This run uses the ASAP7 PDK with modified .lib files. The gates' delay, capacitance and power values were changed, so the results differ from those of the original ASAP7. The other PDK files (.lef, .gds, wire RC) are unchanged.

==> src/rtl/mult_div_unit_if.sv <==
// rtl/mult_div_unit_if.sv - MDU request/result bus; divZero exists only with MDU_DIVZERO_EN
interface mult_div_unit_if #(parameter int WIDTH = 32);
  logic             start;
  logic [1:0]       op;
  logic [WIDTH-1:0] srcA;
  logic [WIDTH-1:0] srcB;
  logic             hiW;
  logic             loW;
  logic [WIDTH-1:0] wrD;
  logic             busy;
  logic             done;
  logic [WIDTH-1:0] hi;
  logic [WIDTH-1:0] lo;
`ifdef MDU_DIVZERO_EN
  logic             divZero;

  modport master (output start, op, srcA, srcB, hiW, loW, wrD,
                  input  busy, done, hi, lo, divZero);
  modport slave  (input  start, op, srcA, srcB, hiW, loW, wrD,
                  output busy, done, hi, lo, divZero);
`else
  modport master (output start, op, srcA, srcB, hiW, loW, wrD,
                  input  busy, done, hi, lo);
  modport slave  (input  start, op, srcA, srcB, hiW, loW, wrD,
                  output busy, done, hi, lo);
`endif
endinterface

==> src/rtl/mult_div_unit.sv <==
// rtl/mult_div_unit.sv - multi-cycle MULT/MULTU/DIV/DIVU unit with HI/LO registers
// MDU_DIVZERO_EN adds divZero and leaves HI/LO untouched on a divide by zero.
module mult_div_unit #(
  parameter int WIDTH = 32,
  parameter int CNT_W = 6
) (
  input logic            clk,
  input logic            rst,
  mult_div_unit_if.slave bus
);

  typedef enum logic [1:0] {IDLE, RUN, FIX, DONE} state_t;

  state_t             state;
  logic [CNT_W-1:0]   cnt;
  logic [2*WIDTH-1:0] work;
  logic [WIDTH-1:0]   opnd;
  logic [WIDTH-1:0]   hi_q;
  logic [WIDTH-1:0]   lo_q;
  logic               is_div;
  logic               neg_q;
  logic               neg_r;
  logic               busy_q;
  logic               done_q;

  // Operands are iterated as magnitudes; signs are re-applied in FIX.
  logic             sgn_a;
  logic             sgn_b;
  logic [WIDTH-1:0] a_mag;
  logic [WIDTH-1:0] b_mag;

  assign sgn_a = ~bus.op[0] & bus.srcA[WIDTH-1];
  assign sgn_b = ~bus.op[0] & bus.srcB[WIDTH-1];
  assign a_mag = sgn_a ? -bus.srcA : bus.srcA;
  assign b_mag = sgn_b ? -bus.srcB : bus.srcB;

  // Shift-add: work = {partial product, remaining multiplier bits}.
  logic [WIDTH:0]     mul_sum;
  logic [2*WIDTH-1:0] mul_next;

  assign mul_sum  = {1'b0, work[2*WIDTH-1:WIDTH]} + (work[0] ? {1'b0, opnd} : '0);
  assign mul_next = {mul_sum, work[WIDTH-1:1]};

  // Restoring divide: work = {remainder, dividend bits / quotient bits}.
  logic [WIDTH:0]     div_shift;
  logic [WIDTH-1:0]   div_sub;
  logic               div_ge;
  logic [2*WIDTH-1:0] div_next;

  assign div_shift = {work[2*WIDTH-1:WIDTH], work[WIDTH-1]};
  assign div_sub   = div_shift[WIDTH-1:0] - opnd;
  assign div_ge    = div_shift >= {1'b0, opnd};
  assign div_next  = {div_ge ? div_sub : div_shift[WIDTH-1:0], work[WIDTH-2:0], div_ge};

  logic [2*WIDTH-1:0] prod_fix;
  logic [WIDTH-1:0]   quo_fix;
  logic [WIDTH-1:0]   rem_fix;

  assign prod_fix = neg_q ? -work : work;
  assign quo_fix  = neg_q ? -work[WIDTH-1:0] : work[WIDTH-1:0];
  assign rem_fix  = neg_r ? -work[2*WIDTH-1:WIDTH] : work[2*WIDTH-1:WIDTH];

  logic wr_result;
`ifdef MDU_DIVZERO_EN
  logic b_zero;
  logic dz_q;
  assign wr_result   = ~(is_div & b_zero);
  assign bus.divZero = dz_q;
`else
  assign wr_result = 1'b1;
`endif

  always_ff @(posedge clk or posedge rst) begin
    if (rst) begin
      state  <= IDLE;
      cnt    <= '0;
      work   <= '0;
      opnd   <= '0;
      hi_q   <= '0;
      lo_q   <= '0;
      is_div <= 1'b0;
      neg_q  <= 1'b0;
      neg_r  <= 1'b0;
      busy_q <= 1'b0;
      done_q <= 1'b0;
`ifdef MDU_DIVZERO_EN
      b_zero <= 1'b0;
      dz_q   <= 1'b0;
`endif
    end else begin
      done_q <= 1'b0;
`ifdef MDU_DIVZERO_EN
      dz_q   <= 1'b0;
`endif
      case (state)
        IDLE, DONE: begin
          // Register writes land even on the edge that accepts a start.
          if (bus.hiW) hi_q <= bus.wrD;
          if (bus.loW) lo_q <= bus.wrD;
          if (bus.start) begin
            state  <= RUN;
            busy_q <= 1'b1;
            cnt    <= '0;
            is_div <= bus.op[1];
            neg_q  <= sgn_a ^ sgn_b;
            neg_r  <= sgn_a;
            work   <= {{WIDTH{1'b0}}, bus.op[1] ? a_mag : b_mag};
            opnd   <= bus.op[1] ? b_mag : a_mag;
`ifdef MDU_DIVZERO_EN
            b_zero <= (bus.srcB == '0);
`endif
          end else begin
            state <= IDLE;
          end
        end
        RUN: begin
          work <= is_div ? div_next : mul_next;
          cnt  <= cnt + 1'b1;
          if (cnt == CNT_W'(WIDTH - 1)) state <= FIX;
        end
        FIX: begin
          state  <= DONE;
          busy_q <= 1'b0;
          done_q <= 1'b1;
`ifdef MDU_DIVZERO_EN
          dz_q   <= ~wr_result;
`endif
          if (wr_result) begin
            if (is_div) begin
              hi_q <= rem_fix;
              lo_q <= quo_fix;
            end else begin
              hi_q <= prod_fix[2*WIDTH-1:WIDTH];
              lo_q <= prod_fix[WIDTH-1:0];
            end
          end
        end
        default: state <= IDLE;
      endcase
    end
  end

  assign bus.busy = busy_q;
  assign bus.done = done_q;
  assign bus.hi   = hi_q;
  assign bus.lo   = lo_q;

endmodule

==> src/flat_wrapper.sv <==
// flat-port wrapper written by rule: the top's interface ports become plain ports
module mult_div_unit_flat 
#(
  parameter int WIDTH = 32,
  parameter int CNT_W = 6
)
  (clk, rst, bus_start, bus_op, bus_srcA, bus_srcB, bus_hiW, bus_loW, bus_wrD, bus_busy, bus_done, bus_hi, bus_lo);
  mult_div_unit_if #(.WIDTH(WIDTH)) bus_i ();
  input logic clk;
  input logic rst;
  input wire logic [$bits(bus_i.start)-1:0] bus_start;
  input wire logic [$bits(bus_i.op)-1:0] bus_op;
  input wire logic [$bits(bus_i.srcA)-1:0] bus_srcA;
  input wire logic [$bits(bus_i.srcB)-1:0] bus_srcB;
  input wire logic [$bits(bus_i.hiW)-1:0] bus_hiW;
  input wire logic [$bits(bus_i.loW)-1:0] bus_loW;
  input wire logic [$bits(bus_i.wrD)-1:0] bus_wrD;
  output wire logic [$bits(bus_i.busy)-1:0] bus_busy;
  output wire logic [$bits(bus_i.done)-1:0] bus_done;
  output wire logic [$bits(bus_i.hi)-1:0] bus_hi;
  output wire logic [$bits(bus_i.lo)-1:0] bus_lo;
  assign bus_i.start = bus_start;
  assign bus_i.op = bus_op;
  assign bus_i.srcA = bus_srcA;
  assign bus_i.srcB = bus_srcB;
  assign bus_i.hiW = bus_hiW;
  assign bus_i.loW = bus_loW;
  assign bus_i.wrD = bus_wrD;
  assign bus_busy = bus_i.busy;
  assign bus_done = bus_i.done;
  assign bus_hi = bus_i.hi;
  assign bus_lo = bus_i.lo;
  mult_div_unit #(.WIDTH(WIDTH), .CNT_W(CNT_W)) u_core (.clk(clk), .rst(rst), .bus(bus_i));
endmodule
==> config.mk <==
export PLATFORM = asap7
export DESIGN_NAME = mult_div_unit_flat
export DESIGN_NICKNAME = d
export VERILOG_FILES = /design/src/rtl/mult_div_unit_if.sv /design/src/rtl/mult_div_unit.sv /design/src/flat_wrapper.sv
export SDC_FILE = /design/constraint.sdc
export NUM_CORES = 1
export LEC_CHECK = 0
export BC_NLDM_LIB_FILES = /design/modified/asap7sc7p5t_AO_RVT_FF_nldm_211120.lib /design/modified/asap7sc7p5t_INVBUF_RVT_FF_nldm_220122.lib /design/modified/asap7sc7p5t_OA_RVT_FF_nldm_211120.lib /design/modified/asap7sc7p5t_SIMPLE_RVT_FF_nldm_211120.lib /design/modified/asap7sc7p5t_SEQ_RVT_FF_nldm_220123.lib
export BUFFER_PORTS_ARGS = -buffer_cell BUFx2_ASAP7_75t_R
export CORE_MARGIN = 2
export CORE_UTILIZATION = 62
export CORNER = BC
export CTS_CLUSTER_DIAMETER = 10
export DETAILED_ROUTE_END_ITERATION = 12
export PLACE_DENSITY = 0.85
export SLEW_MARGIN = 20
export SYNTH_ARGS = -nofsm -noshare
export SYNTH_HDL_FRONTEND = slang
export SYNTH_SLANG_ARGS = --single-unit
==> constraint.sdc <==
# times in ps, capacitances in fF
create_clock -name clk -period 930 [get_ports clk]
set_clock_uncertainty 15 [all_clocks]
set_input_delay 46.5 -clock clk [delete_from_list [all_inputs] [get_ports clk]]
set_output_delay 46.5 -clock clk [all_outputs]
set_load 2 [all_outputs]
==> asap7_excerpts/config.mk <==
# From asap7/config.mk (excerpt)
# The design's config.mk overrides what is set with ?=.
export DONT_USE_CELLS          = *x1p*_ASAP7* *xp*_ASAP7*
export DONT_USE_CELLS          += SDF* ICG*
export PLACE_DENSITY ?= 0.60
export MIN_ROUTING_LAYER       ?= M2
export MIN_CLK_ROUTING_LAYER   ?= M4
export MAX_ROUTING_LAYER       ?= M7
==> asap7_excerpts/tech.lef <==
# From asap7/lef/asap7_tech_1x_201209.lef (excerpt)
LAYER M1
  TYPE ROUTING ;
  DIRECTION VERTICAL ;
  PITCH 0.036 ;
  WIDTH 0.018 ;
END M1
LAYER M2
  TYPE ROUTING ;
  DIRECTION HORIZONTAL ;
  WIDTH 0.018 ;
  PITCH 0.045 0.036 ;
END M2
LAYER M3
  TYPE ROUTING ;
  DIRECTION VERTICAL ;
  PITCH 0.036 ;
  WIDTH 0.018 ;
END M3
LAYER M4
  TYPE ROUTING ;
  DIRECTION HORIZONTAL ;
  PITCH 0.048 ;
  WIDTH 0.024 ;
END M4
LAYER M5
  TYPE ROUTING ;
  DIRECTION VERTICAL ;
  PITCH 0.048 ;
  WIDTH 0.024 ;
END M5
LAYER M6
  TYPE ROUTING ;
  DIRECTION HORIZONTAL ;
  PITCH 0.064 ;
  WIDTH 0.032 ;
END M6
LAYER M7
  TYPE ROUTING ;
  DIRECTION VERTICAL ;
  PITCH 0.064 ;
  WIDTH 0.032 ;
  TYPE ROUTING ;
  DIRECTION VERTICAL ;
END M7
# From asap7/lef/asap7sc7p5t_28_R_1x_220121a.lef (excerpt)
SITE asap7sc7p5t
  CLASS CORE ;
  SIZE 0.054 BY 0.270 ;
END asap7sc7p5t
==> asap7_excerpts/setRC.tcl <==
# From asap7/setRC.tcl (excerpt)
# kohm/um and fF/um, for estimates until the routed wires are extracted.
set_layer_rc -layer M2 -resistance 4.62311E-02 -capacitance 1.84542E-01
set_layer_rc -layer M3 -resistance 3.63251E-02 -capacitance 1.53955E-01
set_layer_rc -layer M4 -resistance 2.03083E-02 -capacitance 1.89434E-01
set_layer_rc -layer M5 -resistance 1.93005E-02 -capacitance 1.71593E-01
set_layer_rc -layer M6 -resistance 1.18619E-02 -capacitance 1.76146E-01
set_layer_rc -layer M7 -resistance 1.25311E-02 -capacitance 1.47030E-01
set_wire_rc -signal -resistance 3.23151E-02 -capacitance 1.73323E-01
set_wire_rc -clock -resistance 5.13971E-02 -capacitance 1.44549E-01
==> asap7_excerpts/modified/cells.lib <==
/* modified .lib: these are not the original PDK's values */
/* An excerpt, not the whole library; the values are the modified ones that the flow read. It holds,
   for a selection of cell families, the type with the most total area after synthesis of run 1.
   Some cells of the worst setup path after synthesis of run 1 are included. Some of that path's
   arcs have their delay table, with only the index points near the path's slews and loads. Where
   several tables fit an arc's edges, the slowest sets its delay; tables that set no delay on this
   path are left out. Further tables are examples, with their first few index points only. All files
   have the units and conditions of the first. Everything else is left out. */
/* /design/modified/asap7sc7p5t_AO_RVT_FF_nldm_211120.lib (modified) */
library (asap7sc7p5t_AO_RVT_FF_nldm_211120) {
  delay_model : table_lookup;
  capacitive_load_unit (1,ff);
  leakage_power_unit : "1pW";
  time_unit : "1ps";
  voltage_unit : "1V";
  nom_voltage : 0.77;
  lu_table_template (delay_template_7x7_x1) {
    variable_1 : input_net_transition;
    variable_2 : total_output_net_capacitance;
  }
  power_lut_template (power_template_7x7_x1) {
    variable_1 : input_transition_time;
    variable_2 : total_output_net_capacitance;
  }
  cell (AO21x1_ASAP7_75t_R) {
    area : 0.08748;
    leakage_power () {
      value : 30.3456;
    }
    pin (Y) {
      direction : output;
      function : "(A1 * A2) + (B)";
      internal_power () {
        related_pin : "B";
        when : "(!A1 * !A2)";
        rise_power (power_template_7x7_x1) {
          index_1 ("5, 10");
          index_2 ("0.72, 1.44, 2.88");
          values ( \
            "0.0959135, 0.100426, 0.104339", \
            "0.0913081, 0.0950211, 0.0990713" \
          );
        }
      }
    }
    pin (A1) {
      direction : input;
      capacitance : 0.651008;
      rise_capacitance : 0.651008;
      fall_capacitance : 0.642177;
    }
    pin (A2) {
      direction : input;
      capacitance : 0.665882;
      rise_capacitance : 0.665882;
      fall_capacitance : 0.665701;
    }
    pin (B) {
      direction : input;
      capacitance : 0.666186;
      rise_capacitance : 0.658159;
      fall_capacitance : 0.666186;
    }
  }
  cell (AOI211x1_ASAP7_75t_R) {
    area : 0.17496;
    pin (Y) {
      direction : output;
      function : "(!A1 * !B * !C) + (!A2 * !B * !C)";
      timing () {
        related_pin : "A1";
        timing_sense : negative_unate;
        timing_type : combinational;
        cell_fall (delay_template_7x7_x1) {
          index_1 ("5, 10, 20");
          index_2 ("0.72, 1.44");
          values ( \
            "11.4039, 14.4785", \
            "12.3362, 15.4459", \
            "14.1901, 17.4361" \
          );
        }
      }
    }
    pin (A1) {
      direction : input;
      capacitance : 0.961558;
      rise_capacitance : 0.952455;
      fall_capacitance : 0.961558;
    }
    pin (A2) {
      direction : input;
      capacitance : 1.04685;
      rise_capacitance : 1.03025;
      fall_capacitance : 1.04685;
    }
    pin (B) {
      direction : input;
      capacitance : 1.02383;
      rise_capacitance : 1.0067;
      fall_capacitance : 1.02383;
    }
    pin (C) {
      direction : input;
      capacitance : 1.11266;
      rise_capacitance : 1.11266;
      fall_capacitance : 1.11093;
    }
  }
}
/* /design/modified/asap7sc7p5t_INVBUF_RVT_FF_nldm_220122.lib (modified) */
library (asap7sc7p5t_INVBUF_RVT_FF_nldm_211120) {
  lu_table_template (delay_template_7x7_x1) {
    variable_1 : input_net_transition;
    variable_2 : total_output_net_capacitance;
  }
  cell (BUFx2_ASAP7_75t_R) {
    area : 0.0729;
    leakage_power () {
      value : 57.4059;
    }
    pin (Y) {
      direction : output;
      function : "A";
      timing () {
        related_pin : "A";
        timing_sense : positive_unate;
        timing_type : combinational;
        cell_rise (delay_template_7x7_x1) {
          index_1 ("10, 20, 40, 80");
          index_2 ("5.76, 11.52");
          values ( \
            "35.5432, 48.8104", \
            "40.1737, 53.439", \
            "46.6671, 60.059", \
            "55.2402, 68.5329" \
          );
        }
      }
    }
    pin (A) {
      direction : input;
      capacitance : 0.565501;
      rise_capacitance : 0.565501;
      fall_capacitance : 0.565172;
    }
  }
  cell (INVx1_ASAP7_75t_R) {
    area : 0.04374;
    leakage_power () {
      value : 21.5267;
    }
    pin (Y) {
      direction : output;
      function : "!A";
      timing () {
        related_pin : "A";
        timing_sense : negative_unate;
        timing_type : combinational;
        cell_rise (delay_template_7x7_x1) {
          index_1 ("5, 10, 20");
          index_2 ("0.72, 1.44, 2.88");
          values ( \
            "5.14806, 7.10554, 10.9386", \
            "6.61307, 8.77241, 12.5882", \
            "8.68634, 11.5546, 16.0743" \
          );
        }
      }
    }
    pin (A) {
      direction : input;
      capacitance : 0.991388;
      rise_capacitance : 0.991333;
      fall_capacitance : 0.991388;
    }
  }
}
/* /design/modified/asap7sc7p5t_OA_RVT_FF_nldm_211120.lib (modified) */
library (asap7sc7p5t_OA_RVT_FF_nldm_211120) {
  lu_table_template (delay_template_7x7_x1) {
    variable_1 : input_net_transition;
    variable_2 : total_output_net_capacitance;
  }
  cell (OA21x2_ASAP7_75t_R) {
    area : 0.10206;
    leakage_power () {
      value : 48.5411;
    }
    pin (Y) {
      direction : output;
      function : "(A1 * B) + (A2 * B)";
      timing () {
        related_pin : "A1";
        timing_sense : positive_unate;
        timing_type : combinational;
        cell_fall (delay_template_7x7_x1) {
          index_1 ("10, 20, 40");
          index_2 ("1.44, 2.88, 5.76");
          values ( \
            "23.8334, 27.1077, 32.5467", \
            "26.7362, 30.0003, 35.3996", \
            "31.3248, 34.6949, 40.2646" \
          );
        }
      }
    }
    pin (A1) {
      direction : input;
      capacitance : 0.822415;
      rise_capacitance : 0.81146;
      fall_capacitance : 0.822415;
    }
    pin (A2) {
      direction : input;
      capacitance : 0.862492;
      rise_capacitance : 0.862492;
      fall_capacitance : 0.8624;
    }
    pin (B) {
      direction : input;
      capacitance : 0.846307;
      rise_capacitance : 0.846307;
      fall_capacitance : 0.836905;
    }
  }
}
/* /design/modified/asap7sc7p5t_SIMPLE_RVT_FF_nldm_211120.lib (modified) */
library (asap7sc7p5t_SIMPLE_RVT_FF_nldm_250407) {
  lu_table_template (delay_template_7x7) {
    variable_1 : input_net_transition;
    variable_2 : total_output_net_capacitance;
  }
  power_lut_template (power_template_7x7) {
    variable_1 : input_transition_time;
    variable_2 : total_output_net_capacitance;
  }
  cell (AND2x2_ASAP7_75t_R) {
    area : 0.08748;
    cell_leakage_power : 46.6086;
    leakage_power () {
      value : 46.6086;
    }
    pin (Y) {
      direction : output;
      function : "(A * B)";
      timing () {
        related_pin : "A";
        timing_sense : positive_unate;
        timing_type : combinational;
        cell_rise (delay_template_7x7) {
          index_1 ("5, 10, 20");
          index_2 ("1.44, 2.88");
          values ( \
            "13.1938, 15.453", \
            "14.0745, 16.3315", \
            "15.6461, 17.9151" \
          );
        }
      }
    }
    pin (A) {
      direction : input;
      capacitance : 0.825669;
      rise_capacitance : 0.825669;
      fall_capacitance : 0.809185;
    }
    pin (B) {
      direction : input;
      capacitance : 0.842436;
      rise_capacitance : 0.841163;
      fall_capacitance : 0.842436;
    }
  }
  cell (FAx1_ASAP7_75t_R) {
    area : 0.20412;
    pin (CON) {
      direction : output;
      function : "(!A * !B) + (!A * !CI) + (!B * !CI)";
      timing () {
        related_pin : "B";
        timing_sense : negative_unate;
        timing_type : combinational;
        when : "(A * !CI)";
        cell_fall (delay_template_7x7) {
          index_1 ("20, 40, 80");
          index_2 ("1.44, 2.88, 5.76");
          values ( \
            "21.1135, 27.5579, 40.1498", \
            "26.5698, 33.9657, 46.7459", \
            "33.5591, 43.2187, 59.099" \
          );
        }
      }
    }
    pin (SN) {
      direction : output;
      function : "(A * B * !CI) + (A * !B * CI) + (!A * B * CI) + (!A * !B * !CI)";
    }
    pin (A) {
      direction : input;
      capacitance : 2.738;
      rise_capacitance : 2.738;
      fall_capacitance : 2.73548;
    }
    pin (B) {
      direction : input;
      capacitance : 3.00425;
      rise_capacitance : 2.99987;
      fall_capacitance : 3.00425;
    }
    pin (CI) {
      direction : input;
      capacitance : 2.21273;
      rise_capacitance : 2.20971;
      fall_capacitance : 2.21273;
    }
  }
  cell (MAJx2_ASAP7_75t_R) {
    area : 0.13122;
    cell_leakage_power : 74.1345;
    leakage_power () {
      value : 74.1345;
    }
    pin (Y) {
      direction : output;
      function : "(A * B) + (A * C) + (B * C)";
    }
    pin (A) {
      direction : input;
      capacitance : 0.884519;
      rise_capacitance : 0.884519;
      fall_capacitance : 0.884109;
    }
    pin (B) {
      direction : input;
      capacitance : 1.67594;
      rise_capacitance : 1.66113;
      fall_capacitance : 1.67594;
    }
    pin (C) {
      direction : input;
      capacitance : 1.44326;
      rise_capacitance : 1.43984;
      fall_capacitance : 1.44326;
    }
  }
  cell (NAND2x1_ASAP7_75t_R) {
    area : 0.08748;
    cell_leakage_power : 30.6696;
    leakage_power () {
      value : 30.6696;
    }
    pin (Y) {
      direction : output;
      function : "(!A) + (!B)";
      timing () {
        related_pin : "A";
        timing_sense : negative_unate;
        timing_type : combinational;
        cell_rise (delay_template_7x7) {
          index_1 ("5, 10, 20");
          index_2 ("0.72, 1.44, 2.88");
          values ( \
            "8.14269, 10.2451, 14.3318", \
            "9.86368, 11.9786, 16.0931", \
            "12.909, 15.4254, 19.7022" \
          );
        }
      }
    }
    pin (A) {
      direction : input;
      capacitance : 1.35951;
      rise_capacitance : 1.35951;
      fall_capacitance : 1.31709;
    }
    pin (B) {
      direction : input;
      capacitance : 1.36149;
      rise_capacitance : 1.35946;
      fall_capacitance : 1.36149;
    }
  }
  cell (NOR2x1_ASAP7_75t_R) {
    area : 0.08748;
    cell_leakage_power : 33.9459;
    leakage_power () {
      value : 33.9459;
    }
    pin (Y) {
      direction : output;
      function : "(!A * !B)";
      timing () {
        related_pin : "A";
        timing_sense : negative_unate;
        timing_type : combinational;
        cell_rise (delay_template_7x7) {
          index_1 ("5, 10");
          index_2 ("0.72, 1.44, 2.88");
          values ( \
            "6.52121, 8.33682, 11.8879", \
            "7.69256, 9.56612, 13.135" \
          );
        }
      }
    }
    pin (A) {
      direction : input;
      capacitance : 1.18749;
      rise_capacitance : 1.1475;
      fall_capacitance : 1.18749;
    }
    pin (B) {
      direction : input;
      capacitance : 1.20357;
      rise_capacitance : 1.20357;
      fall_capacitance : 1.20143;
    }
  }
  cell (OR3x1_ASAP7_75t_R) {
    area : 0.08748;
    cell_leakage_power : 43.684;
    leakage_power () {
      value : 43.684;
    }
    pin (Y) {
      direction : output;
      function : "(A) + (B) + (C)";
    }
    pin (A) {
      direction : input;
      capacitance : 0.764823;
      rise_capacitance : 0.764823;
      fall_capacitance : 0.763386;
    }
    pin (B) {
      direction : input;
      capacitance : 0.717429;
      rise_capacitance : 0.703708;
      fall_capacitance : 0.717429;
    }
    pin (C) {
      direction : input;
      capacitance : 0.756134;
      rise_capacitance : 0.740801;
      fall_capacitance : 0.756134;
    }
  }
  cell (OR4x1_ASAP7_75t_R) {
    area : 0.10206;
    pin (Y) {
      direction : output;
      function : "(A) + (B) + (C) + (D)";
      timing () {
        related_pin : "C";
        timing_sense : positive_unate;
        timing_type : combinational;
        cell_fall (delay_template_7x7) {
          index_1 ("10, 20, 40");
          index_2 ("0.72, 1.44");
          values ( \
            "38.5976, 42.8725", \
            "41.2304, 45.5", \
            "45.6634, 50.0944" \
          );
        }
      }
    }
    pin (A) {
      direction : input;
      capacitance : 0.768608;
      rise_capacitance : 0.768608;
      fall_capacitance : 0.766795;
    }
    pin (B) {
      direction : input;
      capacitance : 0.717965;
      rise_capacitance : 0.704508;
      fall_capacitance : 0.717965;
    }
    pin (C) {
      direction : input;
      capacitance : 0.716431;
      rise_capacitance : 0.701609;
      fall_capacitance : 0.716431;
    }
    pin (D) {
      direction : input;
      capacitance : 0.737618;
      rise_capacitance : 0.721504;
      fall_capacitance : 0.737618;
    }
  }
  cell (TIEHIx1_ASAP7_75t_R) {
    area : 0.04374;
    cell_leakage_power : 0.363235;
    leakage_power () {
      value : 0.363235;
    }
    pin (H) {
      direction : output;
      function : "1";
    }
  }
  cell (XNOR2x2_ASAP7_75t_R) {
    area : 0.16038;
    cell_leakage_power : 109.599;
    leakage_power () {
      value : 109.599;
    }
    pin (Y) {
      direction : output;
      function : "(A * B) + (!A * !B)";
      timing () {
        related_pin : "A";
        timing_sense : non_unate;
        timing_type : combinational;
        cell_rise (delay_template_7x7) {
          index_1 ("5, 10, 20");
          index_2 ("1.44, 2.88, 5.76");
          values ( \
            "26.7485, 29.6735, 34.9248", \
            "28.239, 31.1709, 36.417", \
            "30.8476, 33.7758, 39.0354" \
          );
        }
      }
      internal_power () {
        related_pin : "B";
        rise_power (power_template_7x7) {
          index_1 ("5, 10, 20");
          index_2 ("1.44, 2.88");
          values ( \
            "0.884069, 0.898021", \
            "0.875624, 0.888741", \
            "0.870504, 0.883883" \
          );
        }
      }
    }
    pin (A) {
      direction : input;
      capacitance : 1.34198;
      rise_capacitance : 1.33403;
      fall_capacitance : 1.34198;
    }
    pin (B) {
      direction : input;
      capacitance : 1.25778;
      rise_capacitance : 1.25778;
      fall_capacitance : 1.13859;
    }
  }
}
/* /design/modified/asap7sc7p5t_SEQ_RVT_FF_nldm_220123.lib (modified) */
library (asap7sc7p5t_SEQ_RVT_FF_nldm_220123) {
  lu_table_template (delay_template_7x7) {
    variable_1 : input_net_transition;
    variable_2 : total_output_net_capacitance;
  }
  power_lut_template (passive_power_template_7x1) {
    variable_1 : input_transition_time;
  }
  cell (DFFASRHQNx1_ASAP7_75t_R) {
    area : 0.37908;
    leakage_power () {
      value : 93.4288;
    }
    pin (QN) {
      direction : output;
      function : "IQN";
      timing () {
        related_pin : "CLK";
        timing_sense : non_unate;
        timing_type : rising_edge;
        cell_rise (delay_template_7x7) {
          index_1 ("5, 10");
          index_2 ("0.72, 1.44");
          values ( \
            "45.8104, 50.19", \
            "47.6892, 52.0812" \
          );
        }
      }
    }
    pin (CLK) {
      direction : input;
      capacitance : 0.714476;
      rise_capacitance : 0.714476;
      fall_capacitance : 0.7142;
      internal_power () {
        when : "(!D * !RESETN * !SETN * !QN)";
        rise_power (passive_power_template_7x1) {
          index_1 ("5, 10");
          values ( \
            "0.2007, 0.197796" \
          );
        }
      }
    }
    pin (D) {
      direction : input;
      capacitance : 0.885269;
      rise_capacitance : 0.885269;
      fall_capacitance : 0.881126;
    }
    pin (RESETN) {
      direction : input;
      capacitance : 1.14013;
      rise_capacitance : 1.14013;
      fall_capacitance : 1.13643;
    }
    pin (SETN) {
      direction : input;
      capacitance : 1.65353;
      rise_capacitance : 1.6502;
      fall_capacitance : 1.65353;
    }
    ff (IQN,IQNN) {
      clear : "!SETN";
      clocked_on : "CLK";
      next_state : "!D";
      preset : "!RESETN";
    }
  }
}
The following results are with the modified .lib, not the original.
* Yosys cells after proc, flatten, opt, wreduce, memory -nomap -nowiden *
Index checks and enable logic that the tools add are counted.

word-level totals
  input bits = 103
  output and inout port bits = 66
  register bits after elaboration = 173
  logic and storage cells = 67

operators by class
  reductions and logical operators = 9
  bitwise gates (word level) = 4
  $add $sub $neg = 8
  magnitude comparators = 1
  multiplexer cells = 26
  eq/ne operators = 8

operators with widths
  kind                                                                   number
  32-bit 2-to-1 mux                                                      12
  64-bit 2-to-1 mux                                                      3
  32-bit negation                                                        4
  32-bit case mux with 2 select lines                                    2
  64-bit case mux with 2 select lines                                    1
  64-bit negation                                                        1
  32-bit by 33-bit adder with 33-bit output                              1
  33-bit by 32-bit greater-or-equal comparator with 1-bit output         1
  32-bit subtractor                                                      1
  6-bit case mux with 2 select lines                                     1
  2-bit AND reduction                                                    5
  6-bit by 1-bit adder with 6-bit output, second input constant          1
  6-bit by 5-bit equality test with 1-bit output, second input constant  1
  6-bit 2-to-1 mux                                                       1
  2-bit != test, second input constant                                   3
  2-bit case mux with 3 select lines                                     1
  2-bit equality test, second input constant                             2
  2-bit nonzero test                                                     2
  1-bit 2-to-1 mux                                                       3
  1-bit bitwise AND                                                      2
  2-bit by 1-bit equality test with 1-bit output, second input constant  1
  2-bit logical NOT                                                      1
  2-bit 2-to-1 mux                                                       1
  2-bit by 1-bit != test with 1-bit output, second input constant        1
  4 further kinds                                                        4

* Depth between registers and ports, before layout *
Gate-level depths: netlist of run 1.

  depth after elaboration = 6
  mapped depth = 18
  mapped depth without buffers = 13

* Worst setup path after synthesis of run 1 *
OpenSTA, ideal clock, no wires.

  kind = reg2reg
  from = register u_core.work[0]
  to = register u_core.work[61]
  library setup time = 7.3 ps
  setup slack = 181.0 ps
  stages on the path, launching flop included = 19
  arrival time = 726.7 ps
  buffers on the path = 6
  clock period less this slack = 749.0 ps
  data required time = 907.7 ps
  cells stage by stage = DFFASRHQNx1 > BUFx3 > BUFx2 > BUFx2 > BUFx2 > BUFx3 > BUFx3 > OR3x1 > FAx1 > OA21x2 > OAI21x1 > AO21x1 > AOI211x1 > OR3x1 > AO221x1 > OA21x2 > OR4x1 > OA211x2 > OA21x2

between the ends
  longest elaborated chain between the ends = 4

RTL lines
  what                                       line                  text
  start: declaration                         mult_div_unit.sv:16   logic [2*WIDTH-1:0] work;
  start signal: assignment                   mult_div_unit.sv:107  work <= {{WIDTH{1'b0}}, bus.op[1] ? a_mag : b_mag};
  start signal: assignment                   mult_div_unit.sv:117  work <= is_div ? div_next : mul_next;
  32-bit 2-to-1 mux                          mult_div_unit.sv:41   assign mul_sum = {1'b0, work[2*WIDTH-1:WIDTH]} + (work[0] ? {1'b0, opnd} : '0);
  32-bit by 33-bit adder with 33-bit output  mult_div_unit.sv:41
  64-bit 2-to-1 mux                          mult_div_unit.sv:117
  64-bit case mux with 2 select lines        mult_div_unit.sv:95   case (state)

Every way passes these cells.
A chain may end at the register's enable or synchronous reset.

* Final worst setup path of run 1 *
  from = register u_core.work[50]
  to = register u_core.work[59]

between the ends
  longest elaborated chain between the ends = 4
  elaborated cells between the ends (all ways) = 6
  classes of those cells = add/sub: 2; order compare: 1; mux: 3

RTL lines
  what                                                                                                 line                                      text
  32-bit subtractor or 33-bit by 32-bit greater-or-equal comparator with 1-bit output (tied branches)  mult_div_unit.sv:51, mult_div_unit.sv:52
  32-bit 2-to-1 mux                                                                                    mult_div_unit.sv:53                       assign div_next = {div_ge ? div_sub : div_shift[WIDTH-1:0], work[WIDTH-2:0], div_ge};
  64-bit 2-to-1 mux (*)                                                                                mult_div_unit.sv:117
  64-bit case mux with 2 select lines (*)                                                              mult_div_unit.sv:95

Every way passes the cells marked *; elsewhere a longest branch is shown, timed or not.

* The excerpt's cells in the synthesized netlist of run 1 *
cells by type
  cell              number  area of all instances (um2)
  DFFASRHQNx1       173     65.581
  XNOR2x2           227     36.406
  AO21x1            230     20.120
  OA21x2            149     15.207
  BUFx2             193     14.070
  AND2x2            142     12.422
  NAND2x1           133     11.635
  INVx1             178     7.786
  MAJx2             49      6.430
  NOR2x1            72      6.299
  OR3x1             69      6.036
  OR4x1             30      3.062
  AOI211x1          9       1.575
  FAx1              2       0.408
  TIEHIx1           1       0.044
  other types (30)  598     71.238
  total             2,255   278.318

* Cell delays on the worst setup path before layout of run 1 *
OpenSTA, ideal clock, no wires.

start of the path
  kind = reg2reg
  launch clock arrival = 0.0 ps

arc by arc
  cell         timing arc  transitions  slew at the input (ps)  fanout  load capacitance (fF)  arc delay (ps)  output arrival (ps)
  DFFASRHQNx1  CLK->QN     rise->rise   0.0                     1       0.68                   43.7            43.7
  BUFx3        A->Y        rise->rise   16.3                    10      9.03                   38.3            82.0
  BUFx2        A->Y        rise->rise   36.2                    10      7.07                   48.5            130.4
  BUFx2        A->Y        rise->rise   41.7                    10      10.46                  57.9            188.4
  BUFx2        A->Y        rise->rise   58.6                    10      9.60                   59.5            247.9
  BUFx3        A->Y        rise->rise   54.9                    10      9.94                   50.9            298.8
  BUFx3        A->Y        rise->rise   40.6                    10      11.25                  50.0            348.8
  OR3x1        C->Y        rise->rise   44.5                    2       3.94                   40.5            389.3
  FAx1         B->CON      rise->fall   38.7                    5       4.61                   41.2            430.5
  OA21x2       A2->Y       fall->fall   60.6                    1       1.43                   38.9            469.3
  OAI21x1      A2->Y       fall->rise   13.0                    3       2.76                   19.5            488.9
  AO21x1       A1->Y       rise->rise   29.7                    3       2.43                   21.2            510.1
  AOI211x1     A1->Y       rise->fall   18.3                    1       0.76                   14.0            524.1
  OR3x1        C->Y        fall->fall   18.5                    3       2.55                   41.6            565.7
  AO221x1      B2->Y       fall->fall   25.9                    3       2.80                   32.4            598.1
  OA21x2       A1->Y       fall->fall   19.3                    3       2.64                   29.2            627.4
  OR4x1        C->Y        fall->fall   14.7                    1       0.57                   39.0            666.3
  OA211x2      B->Y        fall->fall   14.5                    1       0.86                   36.2            702.5
  OA21x2       A2->Y       fall->fall   13.2                    1       0.88                   24.1            726.7

at the end point
  arrival time = 726.7 ps
  data required time = 907.7 ps
  setup slack = 181.0 ps

The following results are with the modified .lib, not the original.
==> flow_summary.rst, run 1 <==
.. list-table::
   :header-rows: 1

   * - Metric
     - Value
   * - Sink count of the clock tree
     - roughly 170
   * - Wire length on M4
     - between 1500 and 2000 um
   * - Slew @ Worst Pin
     - 280 ps
   * - Fmax
     - around 1.6 GHz
   * - DP Wirelength
     - 6020 um
   * - Leading register cell type out of synthesis
     - DFFASRHQNx1
   * - Fraction of the cycle the final worst path needs
     - 68.2%
   * - Final layout net count
     - 2794
   * - Sequential fraction of the synthesis area
     - between 20% and 30%
   * - Setup tns final
     - 0 ps
   * - Post-synthesis cell area
     - 278 um2
   * - Static leakage
     - between 0.1 and 0.15 uW
   * - Ratio of cells with drive above 1 in the final layout
     - 47.6%
   * - Type of the worst min-delay path
     - input pin to register
   * - Via count
     - around 25000
   * - Multi-input combinational cell area
     - roughly 190 um2
   * - Worst skew pair latency
     - around 130 ps
   * - Worst EP required
     - 1024 ps
   * - Critical path type
     - register to register
   * - Global-route wire length before repair
     - around 12000 um
   * - Resized cells post-CTS
     - 0
   * - Headroom to the max-slew limit
     - 12.6%
   * - Status
     - finished clean
   * - Critical path data arrival time
     - around 730 ps
   * - Gr usage total
     - ~15%
   * - H-tree depth
     - 4
   * - Register clock-pin slew on the reported worst setup and hold paths
     - slightly below 30 ps
   * - Total power per unit cell area
     - 10700 nW/um2
   * - Post-layout instance count excluding filler cells
     - 2855
   * - Post-detailed-route DRC marker count
     - 0
   * - Floorplan die width
     - between 20 and 30 um
   * - Launching instance or port of the critical path
     - u_core.work[50]
   * - Worst-path fanout max
     - 19
   * - Post-CTS setup buffers
     - 0
   * - Root buf cell
     - BUFx4
   * - Portion of synthesized cell area occupied by the leading cell type
     - 23.6%
   * - Layout Utilization
     - about 70%
   * - Via count of the first global-routing pass
     - around 21000
   * - Average routed wire per standard cell
     - approximately 3.0 um
   * - Input/output buffers
     - 168
   * - CTS Buf Count
     - 17
   * - Total routed wire length on the M2 layer
     - around 2500 um
   * - Post-route design area
     - ~310 um2
   * - Largest net degree at the start of global routing
     - 82
   * - Max cap viols
     - 0
   * - Delay contributed by the slowest stage of the critical path
     - roughly 100 ps
   * - Antenna Violating Nets Remaining
     - 0
   * - Sort of element at the end of the critical path
     - register
   * - Yosys synthesis warning count
     - 1
   * - Most frequent cells in the layout
     - 430 x BUFx2, 230 x AO21x1, 227 x XNOR2x2
   * - Area taken by flip-flops and latches
     - about 66 um2
   * - Hold path start
     - bus_srcA[16]
   * - Final-report max-slew violation count
     - 0
   * - Library cell with the largest summed area after synthesis
     - DFFASRHQNx1
   * - Most common cell after layout, fill and taps aside
     - BUFx2
   * - Detailed router's first-iteration violation count
     - around 760
   * - Critical Path Source Type
     - register
   * - Overall routed net length
     - about 8400 um
   * - Worst hold slack after final layout
     - between 2 and 3 ps
   * - Count of placed standard cells including taps
     - 2557
   * - # IOs
     - ~170
   * - Placed standard-cell area
     - between 200 and 300 um2
   * - Vertical extent of the die
     - between 20 and 30 um
   * - Synthesized netlist cell count
     - roughly 2300
   * - Clock tree from TritonCTS
     - done
   * - Standard-cell row count
     - 77
   * - Cell with the largest stage delay on the worst path
     - DFFASRHQNx1
   * - Synthesis-to-layout area growth
     - 13.1%
   * - IR Drop Worst-Case VDD
     - between 4 and 5 mV
   * - #FFs+latches synth
     - around 170
   * - Post-layout min period
     - about 630 ps
   * - Clock Path Buffers
     - 2
   * - RSZ-0062 raised after global routing
     - no
   * - Number of distinct library cells after synthesis
     - 45
   * - Count of endpoints failing setup in the final report
     - 0
   * - Routed via count divided by cell count
     - about 8.6
   * - WL M3
     - ~4000 um
   * - Critical path cell sequence
     - INVx1 -> OA211x2 -> OR2x2 -> AO21x1 -> AO221x1 -> OA211x2 -> AO21x1 -> OR3x1 -> BUFx3 -> AND2x2 -> XNOR2x2 -> AO221x1
   * - Top post-synthesis cells by area
     - DFFASRHQNx1 24%, XNOR2x2 13%, AO21x1 7.2%
   * - Die area
     - 634 um2
   * - Leftover overflow at the end of global routing
     - 0
   * - Number of filler instances in the final layout
     - roughly 2100
   * - Post-synth ARST share
     - 100%
   * - Final weighted congestion of routability-driven global placement
     - 0.647
   * - Core Footprint
     - roughly 440 um2
   * - # diodes
     - 0
   * - 1st-pass router iterations
     - 4
   * - Initial cell density of the core
     - a little under two thirds
   * - Final hold viol count
     - 0
   * - FF-to-FF Start
     - u_core.work[50]
   * - Synthesized area divided by synthesized cell count
     - 0.123 um2
worst max-delay path: cells and delay by family (launching register included):
kind	cells	cell delay, ps
flip-flops	1	100
buffers and inverters	2	108
XOR/XNOR	1	26
AND/OR/NAND/NOR	3	135
AO/OA/AOI/OAI	6	217
flip-flops by register name, summed over array words and instances, names as in the netlist:
register	count
u_core.bus.busy	1
u_core.bus.done	1
u_core.bus.hi	32
u_core.bus.lo	32
u_core.cnt	6
u_core.is_div	1
u_core.neg_q	1
u_core.neg_r	1
u_core.opnd	32
u_core.state	2
u_core.work	64
logic make-up (layout without fill, tap and decap cells):
group | count (synthesis) | count (layout) | synth area share [%]
AO/OA/AOI/OAI | 715 | 715 | 28.4
XOR/XNOR | 266 | 266 | 15.3
adder cells (fa/ha/maj) | 51 | 51 | 2.46
buffers and inverters | 382 | 656 | 8.24
flip-flops | 173 | 173 | 23.6
other | 1 | 173 | 0.0157
AND/OR/NAND/NOR | 667 | 667 | 22.0
power by group:
| group | switching (uW) | internal, uW | leakage, uW |
|---|---|---|---|
| registers | 352 | 292 | 0.00994 |
| logic | 1440 | 1050 | 0.0938 |
| clock network | 160 | 81.9 | 0.00296 |
cell usage after synthesis, types with 2 or more instances:
cell type      n
BUFx2        193
DFFASRHQNx1  173
NOR2x1        72
XOR2x2        39
OR4x1         30
OAI21x1       33
NOR3x1         9
BUFx3          8
AND5x1        12
OAI22x1        4
AOI22x1        8
OR2x2         46
NAND2x1      133
NAND3x1        5
AND3x1        99
AO221x1       37
AO32x1        23
OR3x1         69
AND2x2       142
AO21x1       230
AO211x2        4
AO222x2       11
INVx1        178
FAx1           2
MAJx2         49
OA31x2         9
XNOR2x2      227
OR5x1         15
AND4x1        33
OA21x2       149
OA22x2         4
AO33x2         2
OA211x2      118
AOI211x1       9
AOI21x1       61
AO22x1         9
AO31x2         2
area by class of cell:
cell class | count | share of cell area, %
Inverter | 178 | 2.49
Clock inverter | 12 | 0.584
Timing Repair Buffer | 447 | 10.7
Clock buffer | 19 | 1.18
Tap cell | 154 | 1.43
Multi-Input combinational cell | 1699 | 60.3
Tie cell | 173 | 2.40
Sequential cell | 173 | 20.8
metal layers:
metal | vias up | part of all wire (%) | GRT usage, %
M1 | 8571 | - | -
M2 | 13100 | 29 | 34.4
M3 | 2750 | 48 | 30.2
M4 | 260 | 19 | 6.57
M5 | 10 | 3.7 | 4.22
M6 | 2 | 0.059 | 0
M7 | - | 0.083 | 0.114
worst paths after layout:
kind | slack (ps) | cells past startpoint | endpoint
hold reg to reg | 36 | 1 | u_core.bus.lo[31]
hold / removal | 3 | 7 | u_core.opnd[16]
setup / recovery | 296 | 12 | u_core.work[59]
setup reg to reg | 296 | 12 | u_core.work[59]
min in group asynchronous | 5 | 6 | u_core.opnd[30]
max in group asynchronous | 768 | 8 | u_core.bus.hi[5]
through the flow:
| step | total power [uW] | setup slack (ps) |
|---|---|---|
| final | 3380 | 296 |
| after global routing | 3460 | 287 |
| after CTS | 3310 | 308 |
| after detailed placement | 3010 | 313 |
| after global placement | 2980 | 323 |
| after floorplan | 2670 | 181 |
repair_timing:
| action | 4_1_cts | 5_1_grt |
|---|---|---|
| setup endpoints to repair | 0 | 0 |
| hold buffers | 261 | 2 |
| hold endpoints to repair | 153 | 11 |
Power figures use the tool's default switching activity.
==> inputs of run 2 (changes only) <==
--- a/config.mk
+++ b/config.mk
@@ -5,10 +5,11 @@
 export SDC_FILE = /design/constraint.sdc
 export NUM_CORES = 1
 export LEC_CHECK = 0
+export ABC_AREA = 1
 export BC_NLDM_LIB_FILES = /design/modified/asap7sc7p5t_AO_RVT_FF_nldm_211120.lib /design/modified/asap7sc7p5t_INVBUF_RVT_FF_nldm_220122.lib /design/modified/asap7sc7p5t_OA_RVT_FF_nldm_211120.lib /design/modified/asap7sc7p5t_SIMPLE_RVT_FF_nldm_211120.lib /design/modified/asap7sc7p5t_SEQ_RVT_FF_nldm_220123.lib
 export BUFFER_PORTS_ARGS = -buffer_cell BUFx2_ASAP7_75t_R
 export CORE_MARGIN = 2
-export CORE_UTILIZATION = 62
+export CORE_UTILIZATION = 63
 export CORNER = BC
 export CTS_CLUSTER_DIAMETER = 10
 export DETAILED_ROUTE_END_ITERATION = 12
==> constraint.sdc (replaced) <==
# times in ps, capacitances in fF
create_clock -name clk -period 660 [get_ports clk]
set_clock_uncertainty 15 [all_clocks]
set_input_delay 33 -clock clk [delete_from_list [all_inputs] [get_ports clk]]
set_output_delay 33 -clock clk [all_outputs]
set_load 2 [all_outputs]
The following results are with the modified .lib, not the original.
==> run 2 against run 1 <==
Final cell count up 28%. Register-to-register slack worse by 210 ps. Synthesized area up 14%. Largest cell class unchanged. Largest power group is now the clock network.
==> flow_summary.rst, run 2 <==
.. list-table::
   :header-rows: 1

   * - Metric
     - Value
   * - Via count of the first global-routing pass
     - 26000
   * - FF-to-FF setup slack
     - a little under 90 ps
   * - Worst EP required
     - 738 ps
   * - Reg2Reg Capture Point
     - u_core.opnd[14]
   * - Post-route design area
     - between 300 and 400 um2
   * - Synthesis-to-layout area growth
     - 14.5%
   * - # IOs
     - 169
   * - Standard-cell row count
     - between 80 and 90
   * - Antenna Violating Nets Remaining
     - 0
   * - Ratio of cells with drive above 1 in the final layout
     - between 30% and 40%
   * - Routed via count divided by cell count
     - 7.88
   * - Sort of element at the end of the critical path
     - register
   * - Number of flip-flops under the largest register name
     - 64
   * - Hold EP
     - u_core.bus.hi[19]
   * - Headroom to the max-slew limit
     - 12.2%
   * - Synthesized area divided by synthesized cell count
     - 0.109 um2
   * - Placed standard-cell area
     - ~330 um2
   * - Register clock-pin slew on the reported worst setup and hold paths
     - about 25 ps
   * - H-tree depth
     - 4
   * - Final-report max-slew violation count
     - 0
   * - Setup tns final
     - 0 ps
   * - Hold path start
     - bus_hiW
   * - Top cells by instance count after synthesis
     - 480 x NOR2x1, 420 x INVx1, 392 x AOI21x1
   * - Fmax
     - approximately 1.7 GHz
   * - Vertical extent of the die
     - between 20 and 30 um
   * - Input/output buffers
     - roughly 170
   * - Leftover overflow at the end of global routing
     - 0
   * - Layout Utilization
     - 73.5%
   * - Initial cell density of the core
     - 64.2%
   * - Register containing the most flip-flops in the final layout
     - u_core.work
   * - Post-layout instance count excluding filler cells
     - around 3700
   * - Post-detailed-route DRC marker count
     - 0
   * - Most common cell after layout, fill and taps aside
     - BUFx2
   * - RSZ-0062 raised after global routing
     - no
   * - Type of the worst min-delay path
     - input pin to register
   * - Top post-synthesis cells by area
     - DFFASRHQNx1 21%, AOI21x1 14%, NOR2x1 13%
   * - Gr usage total
     - 16.3%
   * - Worst skew pair latency
     - ~110 ps
   * - Floorplan die width
     - 26.5 um
   * - Worst reg-to-reg path cell count
     - 10
   * - Resized cells post-CTS
     - 0
   * - Largest net degree at the start of global routing
     - 81
   * - Synthesized netlist cell count
     - about 3000
   * - Final layout net count
     - roughly 3600
   * - IR Drop Worst-Case VDD
     - around 2 mV
   * - Clock Path Buffers
     - 2
   * - Portion of synthesized cell area occupied by the leading cell type
     - between 20% and 30%
   * - Via count
     - approximately 29000
   * - Final hold viol count
     - 0
   * - Slew @ Worst Pin
     - 281 ps
   * - Worst-path fanout max
     - 46
   * - Global-route wire length before repair
     - ~14000 um
   * - Yosys synthesis warning count
     - 1
   * - Total power per unit cell area
     - ~2300 nW/um2
   * - Most repeated cell in the gate-level netlist after synthesis
     - NOR2x1
   * - Post-layout min period
     - 572 ps
   * - Critical Path Source Type
     - register
   * - Post-synth ARST share
     - 100%
   * - # diodes
     - 0
   * - Overall routed net length
     - between 9000 and 10000 um
   * - DP Wirelength
     - just over 7000 um
   * - Detailed router's first-iteration violation count
     - between 600 and 700
   * - Final weighted congestion of routability-driven global placement
     - 0.686
   * - Average routed wire per standard cell
     - between 2 and 3 um
   * - Clock tree from TritonCTS
     - done
   * - Hold Path Depth
     - 5
   * - Leading register cell type out of synthesis
     - DFFASRHQNx1
   * - Critical path data arrival time
     - between 600 and 700 ps
   * - Number of distinct library cells after synthesis
     - between 40 and 50
   * - Core Footprint
     - 495 um2
   * - Critical path type
     - register to register
   * - Status
     - finished clean
   * - Count of endpoints failing setup in the final report
     - 0
   * - Sink count of the clock tree
     - approximately 170
   * - Count of placed standard cells including taps
     - between 3000 and 4000
   * - Total power consumption of the routed design
     - between 800 and 900 uW
   * - CTS Buf Count
     - 17
   * - Post-synthesis cell area
     - 318 um2
   * - Die area
     - approximately 700 um2
   * - Root buf cell
     - BUFx8
   * - 1st-pass router iterations
     - 4
   * - Library cell with the largest summed area after synthesis
     - DFFASRHQNx1
   * - Most frequent cells in the layout
     - 531 x BUFx2, 480 x NOR2x1, 416 x INVx1
   * - FF-to-FF Start
     - u_core.state[0]
   * - Sequential fraction of the synthesis area
     - about 21%
   * - Fraction of the cycle the final worst path needs
     - about 87%
   * - #FFs+latches synth
     - between 150 and 200
   * - Static leakage
     - roughly 0.12 uW
   * - Max cap viols
     - 0
run 2: worst max path at each step:
stage | startpoint | to | slack, ps | cells past startpoint
finish | u_core.state[0] | u_core.opnd[14] | 88 | 10
global route | u_core.state[0] | u_core.opnd[14] | 85 | 10
CTS | u_core.state[0] | u_core.opnd[14] | 116 | 10
detailed placement | u_core.state[0] | u_core.bus.busy | 146 | 7
global placement | u_core.state[0] | u_core.bus.busy | 155 | 7
floorplan | rst | u_core.bus.busy | 157 | 1
run 2: worst max-delay path: stages (launching register included):
cell and delay, ps:
DFFASRHQNx1 66, INVx1 23, NOR2x1 53, INVx3 86
AND3x1 99, AND2x2 47, INVx1 56, NOR2x1 14
BUFx2 26, AO221x1 15, BUFx2 24
run 2: through the flow:
step	setup WS (ps)	hold WS (ps)
3_5_place_dp	146	35.0
4_1_cts	116	0.00634
3_3_place_gp	155	34.9
6_report	88.2	7.63
5_1_grt	85.1	5.85
2_1_floorplan	157	20.3
run 2: timing repair:
item	CTS	global route
setup buffers	0	0
hold buffers	363	0
endpoints found under the setup margin	0	0
endpoints found under the hold margin	201	0
run 2: cell families (layout without fill, tap and decap cells):
kind of cell,after synthesis,after routing,synth area share (%)
adders and majority gates,6,6,0.294
and+or+nand+nor,1130,1130,32.1
other,1,173,0.0138
AOI/OAI and AO/OA,881,881,30.7
DFF,173,173,20.6
xor gates and xnor gates,106,106,5.35
buffers and inverters,620,1023,10.9
run 2: where the power goes:
group / total (uW) / internal [uW] / switching (uW) / leakage, uW
combinational: 232 / 84.3 / 148 / 0.109
clock: 416 / 174 / 242 / 0.00439
sequential: 172 / 172 / 0 / 0.00999
run 2: cell type report:
class / count / area (um2)
tap: 164 / 4.78
clock buffer: 19 / 5.66
multi-input combinational: 2123 / 218
fill: 2260 / 131
clock inverter: 13 / 1.65
inverter: 438 / 19.5
sequential: 173 / 65.6
tie: 173 / 7.57
timing repair buffer: 553 / 41.5
run 2: per-layer routing:
| layer | GRT usage [%] | wire, um | up-vias |
|---|---|---|---|
| M6 | 0 | 12 | 0 |
| M2 | 32.9 | 2660 | 15000 |
| M4 | 6.83 | 1730 | 412 |
| M1 | - | - | 10300 |
| M5 | 5.18 | 493 | 14 |
| M7 | 0 | 0 | - |
| M3 | 34.4 | 4830 | 3106 |
==> inputs of run 3 (changes only) <==
--- a/config.mk
+++ b/config.mk
@@ -8,12 +8,14 @@
 export ABC_AREA = 1
 export BC_NLDM_LIB_FILES = /design/modified/asap7sc7p5t_AO_RVT_FF_nldm_211120.lib /design/modified/asap7sc7p5t_INVBUF_RVT_FF_nldm_220122.lib /design/modified/asap7sc7p5t_OA_RVT_FF_nldm_211120.lib /design/modified/asap7sc7p5t_SIMPLE_RVT_FF_nldm_211120.lib /design/modified/asap7sc7p5t_SEQ_RVT_FF_nldm_220123.lib
 export BUFFER_PORTS_ARGS = -buffer_cell BUFx2_ASAP7_75t_R
+export CELL_PAD_IN_SITES_DETAIL_PLACEMENT = 1
+export CELL_PAD_IN_SITES_GLOBAL_PLACEMENT = 1
 export CORE_MARGIN = 2
-export CORE_UTILIZATION = 63
+export CORE_UTILIZATION = 48
 export CORNER = BC
 export CTS_CLUSTER_DIAMETER = 10
 export DETAILED_ROUTE_END_ITERATION = 12
-export PLACE_DENSITY = 0.85
+export PLACE_DENSITY = 0.84
 export SLEW_MARGIN = 20
 export SYNTH_ARGS = -nofsm -noshare
 export SYNTH_HDL_FRONTEND = slang
The following results are with the modified .lib, not the original.
==> run 3 against run 2 <==
Final cell count increased by 2.7%. Via count increased by 0.86%. Register-to-register slack improved by 42 ps. Cell area increased by 1.2%. Worst setup slack improved by 42 ps. Sequential cell count unchanged. Clock power about the same. Global-route usage decreased by 1.5 points. Count of clock-buffer cells in the layout increased by 2. Critical endpoint is now u_core.bus.hi[7]. Largest cell class unchanged. Highest routed layer unchanged.
==> flow_summary.rst, run 3 (synthesized netlist as in run 2, its figures left out) <==
.. list-table::
   :header-rows: 1

   * - Metric
     - Value
   * - Number of flip-flops under the largest register name
     - 64
   * - Most frequent cells in the layout
     - 554 x BUFx2, 480 x NOR2x1, 416 x INVx1
   * - Worst hold slack after final layout
     - roughly 11 ps
   * - Input/output buffers
     - around 170
   * - Count of buffering cells on the critical path with inverters included
     - 8
   * - DP Wirelength
     - between 8000 and 9000 um
   * - Detailed router's first-iteration violation count
     - 587
   * - Sort of element at the end of the critical path
     - register
   * - # IOs
     - between 150 and 200
   * - Count of endpoints failing setup in the final report
     - 0
   * - 1st-pass router iterations
     - 4
   * - Final layout net count
     - 3612
   * - Worst skew pair latency
     - between 100 and 150 ps
   * - Total power consumption of the routed design
     - 826 uW
   * - Overall routed net length
     - between 10000 and 15000 um
   * - Routed via count divided by cell count
     - approximately 7.7
   * - Max cap viols
     - 0
   * - Critical Path Source Type
     - register
   * - Sink count of the clock tree
     - approximately 170
   * - Fraction of the cycle the final worst path needs
     - 80.3%
   * - Post-layout min period
     - 530 ps
   * - Critical path type
     - register to register
   * - Type of the worst min-delay path
     - input pin to register
   * - Worst-path fanout max
     - 21
   * - Critical path cell sequence
     - INVx1 -> NOR2x1 -> BUFx3 -> OA21x2 -> INVx1 -> BUFx10 -> BUFx10 -> AO21x1 -> BUFx2 -> AOI21x1 -> BUFx2 -> NOR2x1 -> BUFx2
   * - Total power per unit cell area
     - ~2200 nW/um2
   * - Antenna Violating Nets Remaining
     - 0
   * - Setup slack after layout
     - roughly 130 ps
   * - Ratio of cells with drive above 1 in the final layout
     - between 30 and 40%
   * - Fmax
     - between 1.5 and 2 GHz
   * - Register containing the most flip-flops in the final layout
     - u_core.work
   * - Vertical extent of the die
     - 29.7 um
   * - Register clock-pin slew on the reported worst setup and hold paths
     - between 20 and 30 ps
   * - Status
     - finished clean
   * - Via count of the first global-routing pass
     - roughly 27000
   * - Delay contributed by the slowest stage of the critical path
     - 68 ps
   * - Synthesis-to-layout area growth
     - 15.9%
   * - Final hold viol count
     - 0
   * - H-tree depth
     - 4
   * - Leftover overflow at the end of global routing
     - 0
   * - Post-CTS setup buffers
     - 0
   * - Average routed wire per standard cell
     - 3.01 um
   * - Via count
     - approximately 29000
   * - Critical path data arrival time
     - between 600 and 700 ps
   * - Setup tns final
     - 0 ps
   * - Root buf cell
     - BUFx8
   * - Headroom to the max-slew limit
     - roughly 9.9%
   * - CTS Buf Count
     - 17
   * - Floorplan die width
     - 29.7 um
   * - Static leakage
     - between 0.1 and 0.15 uW
   * - IR Drop Worst-Case VDD
     - 2.73 mV
   * - Gr usage total
     - about 15%
   * - Slew @ Worst Pin
     - between 200 and 300 ps
   * - Setup slack at placement
     - 188 ps
   * - Die area
     - between 800 and 900 um2
   * - Number of filler instances in the final layout
     - approximately 5300
   * - Cell family contributing the most delay on the critical path
     - buffers and inverters
   * - Post-detailed-route DRC marker count
     - 0
   * - Standard-cell row count
     - between 90 and 100
   * - Final weighted congestion of routability-driven global placement
     - around 0.64
   * - Final-report max-slew violation count
     - 0
   * - Most common cell after layout, fill and taps aside
     - BUFx2
   * - Critical Path Most Common Cell
     - BUFx2
   * - Core Footprint
     - ~650 um2
   * - Cell with the largest stage delay on the worst path
     - BUFx3
   * - Global-route wire length before repair
     - 16300 um
   * - RSZ-0062 raised after global routing
     - no
   * - Initial cell density of the core
     - between 40% and 50%
   * - Clock Path Buffers
     - 2
   * - # diodes
     - 0
   * - Largest net degree at the start of global routing
     - 82
   * - Clock tree from TritonCTS
     - done
   * - Worst EP required
     - between 700 and 800 ps
## run 3: changes by cell type in the layout (fill, tap and decap cells not counted), sizes merged
cell     before  now
INV         449  447
BUF         572  602
CKINVDC       2    1
## run 3: repair_timing
| action | in CTS | in global routing |
|---|---|---|
| hold buffers | 384 | 3 |
| endpoints found under the hold margin | 167 | 8 |
| endpoints found under the setup margin | 0 | 0 |
## run 3: layer usage
| metal | vias to the layer above | share of wire, % | global-route usage [%] | wire (um) |
|---|---|---|---|---|
| M7 | - | 0 | 0 | 0 |
| M6 | 0 | 0.035 | 0 | 4 |
| M5 | 4 | 3.5 | 3.73 | 399 |
| M4 | 273 | 14 | 5.48 | 1600 |
| M3 | 2449 | 51 | 31.8 | 5740 |
| M2 | 16000 | 31 | 30.8 | 3540 |
| M1 | 10400 | - | - | - |
## run 3: cell type report
class | instances | area (um2) | area share (%)
multi-input cells | 2123 | 218 | 59.1
flip-flops and latches | 173 | 65.6 | 17.8
repair buffers | 581 | 44.0 | 11.9
inverters | 438 | 19.5 | 5.30
tie cells | 173 | 7.57 | 2.05
well taps | 236 | 6.88 | 1.87
clock buffers | 21 | 5.89 | 1.60
clock inverters | 10 | 1.20 | 0.325
## run 3: stage by stage
stage	area, um2	instances	utilization [%]
global route	368	3755	56.6
floorplan	325	3089	-
finish	368	3755	56.6
global placement	332	3333	51.0
detailed placement	332	3333	51.0
CTS	367	3748	56.4
## run 3: worst reg2reg max path: cells and delay by family, from the launching register on
family / cells / stage delay, ps
buf+inv: 8 / 309
simple gates: 2 / 30
flops: 1 / 67
compound gates: 3 / 86
## run 3: report_power, final
| group | switching [uW] | leakage (uW) | internal [uW] |
|---|---|---|---|
| Clock | 237 | 0.00440 | 178 |
| Combinational | 152 | 0.110 | 87.0 |
| Sequential | 0 | 0.00999 | 172 |
## run 3: worst paths after layout
kind,start,end,slack [ps],cells after the start
worst max-delay path,u_core.state[0],u_core.bus.hi[7],130,13
worst min-delay path,bus_wrD[26],u_core.bus.lo[26],11,7
max in group asynchronous,rst,u_core.bus.hi[29],517,6
min in group asynchronous,rst,u_core.state[1],29,6
worst max register to register,u_core.state[0],u_core.bus.hi[7],130,13
worst min register to register,u_core.bus.hi[17],u_core.bus.hi[17],35,1
